**config.mk**
```make
export PLATFORM = asap7
export DESIGN_NAME = master_arbiter
export DESIGN_NICKNAME = d
export VERILOG_FILES = /design/src/rtl/master_arbiter.sv
export SDC_FILE = /design/constraint.sdc
export NUM_CORES = 1
export LEC_CHECK = 0
export ABC_AREA = 1
export BUFFER_PORTS_ARGS = -buffer_cell BUFx2_ASAP7_75t_R
export CAP_MARGIN = 15
export CORE_ASPECT_RATIO = 1.1
export CORE_MARGIN = 2
export CORE_UTILIZATION = 52
export CORNER = WC
export DETAILED_ROUTE_END_ITERATION = 8
export GPL_TIMING_DRIVEN = 0
export PLACE_DENSITY = 0.79
export RECOVER_POWER = 25
export SYNTH_ARGS = -nofsm -noshare
export SYNTH_HDL_FRONTEND = slang
export SYNTH_SLANG_ARGS = --single-unit
```
**constraint.sdc**
```tcl
# times in ps, capacitances in fF
create_clock -name clk -period 390 [get_ports clk]
set_clock_uncertainty 15 [all_clocks]
set_input_delay 58.5 -clock clk [delete_from_list [all_inputs] [get_ports clk]]
set_output_delay 58.5 -clock clk [all_outputs]
set_load 1 [all_outputs]
```
**src/rtl/master_arbiter.sv**
```systemverilog
// Serial-bus master front end: turns parallel device requests into LSB-first
// address/data bit streams, and arbitrates the bus between itself and a second master.
module master_arbiter #(
  parameter int ADDR_WIDTH = 16,
  parameter int DATA_WIDTH = 8
) (
  input  logic                  clk,
  input  logic                  rstn,
  input  logic [DATA_WIDTH-1:0] dwdata,
  output logic [DATA_WIDTH-1:0] drdata,
  input  logic [ADDR_WIDTH-1:0] daddr,
  input  logic                  dvalid,
  output logic                  dready,
  input  logic                  dmode,
  input  logic                  mrdata,
  output logic                  mwdata,
  output logic                  mmode,
  output logic                  mvalid,
  input  logic                  svalid,
  input  logic                  breq2,
  output logic                  bgrant1,
  output logic                  bgrant2,
  output logic                  breq1,
  output logic                  msel
);
  localparam int MAXW = (ADDR_WIDTH > DATA_WIDTH) ? ADDR_WIDTH : DATA_WIDTH;
  localparam int CW   = $clog2(MAXW + 1);

  typedef enum logic [2:0] {M_IDLE, M_REQ, M_ADDR, M_WDATA, M_RWAIT} mst_e;
  typedef enum logic [1:0] {A_IDLE, A_M1, A_M2} arb_e;

  typedef struct packed {
    logic [ADDR_WIDTH-1:0] addr;
    logic [DATA_WIDTH-1:0] data;
    logic                  mode;
  } req_t;

  mst_e                  mst, mst_nxt;
  arb_e                  arb, arb_nxt;
  req_t                  req_q;
  logic [CW-1:0]         bcnt;
  logic [DATA_WIDTH-1:0] rsh;
  logic [DATA_WIDTH-1:0] rsh_nxt;
  logic                  addr_last, data_last;

  assign addr_last = (bcnt == CW'(ADDR_WIDTH - 1));
  assign data_last = (bcnt == CW'(DATA_WIDTH - 1));
  assign rsh_nxt   = {mrdata, rsh[DATA_WIDTH-1:1]};

  // All outputs decode registered state only.
  assign dready  = (mst == M_IDLE);
  assign breq1   = (mst != M_IDLE);
  assign mmode   = breq1 & req_q.mode;
  assign mvalid  = (mst == M_ADDR) || (mst == M_WDATA);
  assign mwdata  = (mst == M_ADDR)  ? req_q.addr[0] :
                   (mst == M_WDATA) ? req_q.data[0] : 1'b0;
  assign bgrant1 = (arb == A_M1);
  assign bgrant2 = (arb == A_M2);
  assign msel    = (arb == A_M2);

  // Master port FSM
  always_ff @(posedge clk) begin
    if (rstn) mst <= M_IDLE;
    else      mst <= mst_nxt;
  end

  always_comb begin
    mst_nxt = mst;
    case (mst)
      M_IDLE:  if (dvalid)              mst_nxt = M_REQ;
      M_REQ:   if (bgrant1)             mst_nxt = M_ADDR;
      M_ADDR:  if (addr_last)           mst_nxt = req_q.mode ? M_WDATA : M_RWAIT;
      M_WDATA: if (data_last)           mst_nxt = M_IDLE;
      M_RWAIT: if (svalid && data_last) mst_nxt = M_IDLE;
      default:                          mst_nxt = M_IDLE;
    endcase
  end

  // Shift registers drain LSB first; one counter serves every phase.
  always_ff @(posedge clk) begin
    if (rstn) begin
      req_q  <= '0;
      bcnt   <= '0;
      rsh    <= '0;
      drdata <= '0;
    end else begin
      case (mst)
        M_IDLE: if (dvalid) begin
          req_q <= {daddr, dwdata, dmode};
          bcnt  <= '0;
        end
        M_ADDR: begin
          req_q.addr <= req_q.addr >> 1;
          bcnt       <= addr_last ? '0 : bcnt + 1'b1;
        end
        M_WDATA: begin
          req_q.data <= req_q.data >> 1;
          bcnt       <= data_last ? '0 : bcnt + 1'b1;
        end
        M_RWAIT: if (svalid) begin
          rsh  <= rsh_nxt;
          bcnt <= data_last ? '0 : bcnt + 1'b1;
          if (data_last) drdata <= rsh_nxt;
        end
        default: ;
      endcase
    end
  end

  // Arbiter FSM: master 1 wins ties, no preemption, direct handover.
  always_ff @(posedge clk) begin
    if (rstn) arb <= A_IDLE;
    else      arb <= arb_nxt;
  end

  always_comb begin
    arb_nxt = arb;
    case (arb)
      A_IDLE: begin
        if (breq1)      arb_nxt = A_M1;
        else if (breq2) arb_nxt = A_M2;
      end
      A_M1:    if (!breq1) arb_nxt = breq2 ? A_M2 : A_IDLE;
      A_M2:    if (!breq2) arb_nxt = breq1 ? A_M1 : A_IDLE;
      default: arb_nxt = A_IDLE;
    endcase
  end

endmodule

```
### Word level (Yosys, flattened, before mapping)

Index checks and enable logic that the tools add are counted.
W data, S select, Z words.

* equality and inequality tests: 17
* reductions and logical operators: 16
* bitwise logic cells: 1
* muxes and demuxes: 24
* $add $sub $neg: 1

Operator list (number)
* $pmux W16 S2: 1
* $mux W25: 1
* $mux W5: 4
* $pmux W5 S4: 1
* $mux W3: 6
* $ne A2 B2 Y1 const B: 8
* $pmux W8 S2: 1
* $pmux W3 S5: 1
* $mux W2: 5
* $reduce_and A3 Y1: 3
* $reduce_and A2 Y1: 4
* $eq A3 B2 Y1 const B: 2
* $pmux W2 S3: 1
* $add A5 B1 Y5 const B: 1
* $eq A5 B3 Y1 const B: 1
* $eq A5 B4 Y1 const B: 1
* $reduce_and A5 Y1: 1
* $reduce_bool A2 Y1: 2
* $reduce_bool A4 Y1: 1
* $eq A3 B1 Y1 const B: 1
* $eq A3 B3 Y1 const B: 1
* $logic_not A3 Y1: 1
* $mux W1: 3
* $ne A3 B3 Y1 const B: 1
* 7 further kinds: 7

* bits in registers: 51
* word-level logic and storage cells: 67
* bits of input ports: 31

### Depth between registers and ports, before layout

* depth after elaboration: 4
* gate-level depth with buffers: 8
* depth with buffers taken out: 7

### Least setup slack after synthesis

No wires, ideal clock.

* path type: reg-to-output
* from: reg mst[2]
* to: out mwdata
* data arrival time: 350.4 ps
* path buffers: 2
* setup slack: -33.9 ps
* stages on the path, launching flop included: 7
* path through: DFFHQNx1 NAND2x2 NOR2x2 BUFx8 BUFx3 INVx1 OAI22x1

* cells in the longest elaborated chain, start to end: 3
* elaborated cells between the ends (all ways): 4

RTL lines
* start, declared: RTL line 38 `mst_e mst, mst_nxt;`
* start signal, assigned: RTL line 64 `else mst <= mst_nxt;`
* $eq A3 B2 Y1: RTL line 56 `(mst == M_WDATA) ? req_q.data[0] : 1'b0;`
* $mux W1: RTL line 56
* $mux W1 (*): RTL line 55 `assign mwdata = (mst == M_ADDR) ? req_q.addr[0] :`
* end, declared: RTL line 16 `output logic mwdata,`

Mark *: on every way between the ends. The rest lies on a longest branch, timed or not.

### Final worst setup path

* from: reg mst[0]
* to: out mwdata

Same word-level chain as after synthesis.

==> metrics.md <==
| Metric | Value |
|---|---|
| Max cap viols | `0` |
| Synthesis Warnings | `1` |
| Synthesized area | `39.13 um2` |
| CTS tree | `done` |
| XOR/XNOR Fraction of Synth Area | `0%` |
| Drc violations | `0` |
| Clock Power Share | `15.0%` |
| Initial Util | `53.51%` |
| Synth cell types | `29` |
| Final core occ | `74.10%` |
| Final Hold Viols | `0` |
| ANT nets after route | `0` |
| Crit path to | `mwdata` |
| Yosys top cell area share | `37.26%` |
| Routed WL | `868 um` |
| Peak VDD IR | `3.083 mV` |
| Fmax | `2321 MHz` |
| Largest net degree at the start of global routing | `17` |
| Final setup viols | `37` |
| Cell Rows | `33` |
| Worst path slowest cell | `DFFHQNx2` |
| Iter 0 DRT Violations | `113` |
| Compound-gate portion of the synthesized area | `34.31%` |
| Pre-Repair DR Iteration Count | `4` |
| CTS sink count | `50` |
| RSZ-0062 raised after global routing | `yes` |
| Die Wd | `12.27 um` |
| CP arrival | `357 ps` |
| Net Count, Synth | `324` |
| Worst slew margin | `61.75%` |
| Gr ovfl total | `0` |
| P_leak | `0.7338 uW` |
| Worst path required time | `317 ps` |
| Synth area leaders | `DFFHQNx1, AO21x1, AOI221x1, AOI21x1, NOR2x1` |
| Worst setup path start | `mst[0]$_SDFFE_PP0P_` |
| Comb power frac | `51.5%` |
| Synth Flop Type | `DFFHQNx1` |
| Synth top cells by count | `DFFHQNx1, INVx1, AO21x1, AOI21x1, NOR2x1` |
| Failing checks | `negative setup slack` |
| CP Launch Type | `flip-flop` |
| Io pins | `47` |
| CTS root buffer | `BUFx2` |
| Clock-pin slew on the worst setup and hold paths | `74 ps` |
| Drt wl/cell | `1.757 um` |
| Seq/Total Area, Yosys | `37.26%` |
| Pwr per Cell Area | `9941 mW/mm2` |
| Top-count cell post-synth | `DFFHQNx1` |
| GP Congestion | `0.5393` |
| Yosys top cell by area | `DFFHQNx1` |
| FF-to-FF Start | `mst[0]$_SDFFE_PP0P_` |
| Port buffer count | `46` |
| Crit path time final | `430.9 ps` |
| Switch Pwr | `193.5 uW` |
| WHS | `2.924 ps` |
| Die Footprint | `160.7 um2` |
| Core footprint | `73.13 um2` |
| Flop pwr share | `33.4%` |
| Avg Cell Area, Syn | `0.1336 um2` |
| Async SR Flop Fraction | `0%` |
| Post-synthesis simple-gate area fraction | `18.37%` |
| Bufs on Longest Clock Path | `2` |
| Worst-Skew Late Latency | `87 ps` |
| Critical Path Max Stage Delay | `119 ps` |
| Slew @ Worst Pin | `122.4 ps` |
| Setup TNS | `-822.8 ps` |
| Vias in the first global route | `2751` |
| Final-stage net count | `458` |
| Final worst slack | `-40.91 ps` |
| Synth Instances | `293` |
| Via Count | `3069` |
| Largest family of logic cells by synthesized area | `compound AO/OA/AOI/OAI gates` |
| Endpoint class of the critical path | `primary output` |
| Layout area overhead | `38.49%` |
| Worst R2R End | `req_q[6]$_SDFFE_PP0P_` |
| Worst-path cell chain | `NAND2x2 -> NOR2x2 -> BUFx12f -> INVx3 -> OAI22x1 -> BUFx3` |
| Adder-cell share of the synthesized area | `0%` |
| Worst hold-check path type | `in -> reg` |
| #FFs+latches synth | `50` |
| Antenna diode count | `0` |
| CTS Buf Count | `5` |
| CP Max Fanout | `3` |
| Setup Crit Path Kind | `reg -> out` |
| H-tree Lvls | `2` |
| Sw Share | `35.92%` |
| Share of layout cells above drive strength 1 | `48.13%` |
| GRT Resource Usage Total | `5.725%` |
| Tcrit/Tclk final | `110.5%` |
| Internal Power | `344.5 uW` |
| Status | `finished, violations left` |
| Post-DR vias/cell | `6.213` |
| DP Wirelength | `527.8 um` |
| Register-to-Register Setup Slack | `-39 ps` |
| First-pass GRT wire length | `1220 um` |
| Final Max Slew Viols | `0` |
| DIE HEIGHT | `13.10 um` |
| R2R depth | `9` |
## timing repair
item | CTS | global route
pin swaps | 18 | 22
resized for setup | 30 | 56
setup buffers | 20 | 35
hold buffers | 19 | 10
setup endpoints to repair | 41 | 42
gates cloned | 0 | 2
hold endpoints to repair | 19 | 10
## worst max-delay path, delay by kind of cell (launching register included)
kind | cells | cell delay (ps)
compound gates | 1 | 15
simple gates | 2 | 66
flops | 1 | 119
buf+inv | 3 | 70
## power by group through the flow
stage                     combinational, uW  sequential (uW)  clock (uW)
after floorplan                         167              185           0
after global placement                  191              186           0
after detailed placement                193              187           0
after CTS                               222              180        81.0
after global routing                    290              182        85.2
final                                   278              180        81.0
## stage by stage
step           cell area [um2]  instances  worst slack, ps  total power, uW
6_report                 54.19        494           -40.91            538.7
5_1_grt                  54.19        494           -52.95            556.8
4_1_cts                  49.54        452           -57.12            483.1
3_5_place_dp             44.60        405           -50.40            379.6
3_3_place_gp             44.60        405           -49.48            377.7
2_1_floorplan            39.32        293           -1.126            351.5
## cell families (layout without fill, tap and decap cells)
kind of cell    count (synthesis)  count (layout)
compound gates                115             115
buf+inv                        63             198
flops                          50              50
simple gates                   65              65
## layer usage
metal,GRT usage [%],wire length [um],vias up
M1,-,-,1244
M6,0,0,0
M5,1.811,37,0
M2,11.92,293,1636
M4,2.551,76,36
M7,0,0,-
M3,11.60,460,153
## flip-flops by register name (all words and copies together), names as in the netlist
register	cells
req_q	25
drdata	8
bcnt	5
rsh	7
arb	2
mst	3
## worst min path at each step
stage | startpoint | to | cells past startpoint
3_5_place_dp | drdata[4]$_SDFFE_PP0P_ | drdata[4]$_SDFFE_PP0P_ | 1
3_3_place_gp | rsh[2]$_SDFFE_PP0P_ | rsh[2]$_SDFFE_PP0P_ | 1
5_1_grt | daddr[5] | req_q[14]$_SDFFE_PP0P_ | 4
6_report | daddr[4] | req_q[13]$_SDFFE_PP0P_ | 4
4_1_cts | daddr[9] | req_q[18]$_SDFFE_PP0P_ | 4
2_1_floorplan | breq2 | arb[1]$_SDFFE_PP0P_ | 1
## layout make-up
type	count	area, um2
sequential	50	14.61
timing repair buffer	129	10.94
clock buffer	7	1.006
fill	327	18.94
inverter	48	2.449
tap	66	1.925
clock inverter	1	0.1021
multi-input combinational	180	21.26
buffer	13	1.910
## layout by cell type (no fill, tap or decap), types with 4 or more instances in the layout
master and count:
AOI221x1 15, DFFHQNx1 48, AO21x1 41, OA21x2 15
AOI22x1 4, AND3x1 6, AOI21x1 26, NOR2x1 20
INVx1 39, BUFx3 19, NAND2x1 9, BUFx2 104
NAND2x2 6, OAI21x1 11, NOR2x2 11, BUFx6f 16
NOR3x2 4
Note: power is estimated with default switching activity, not from simulation.
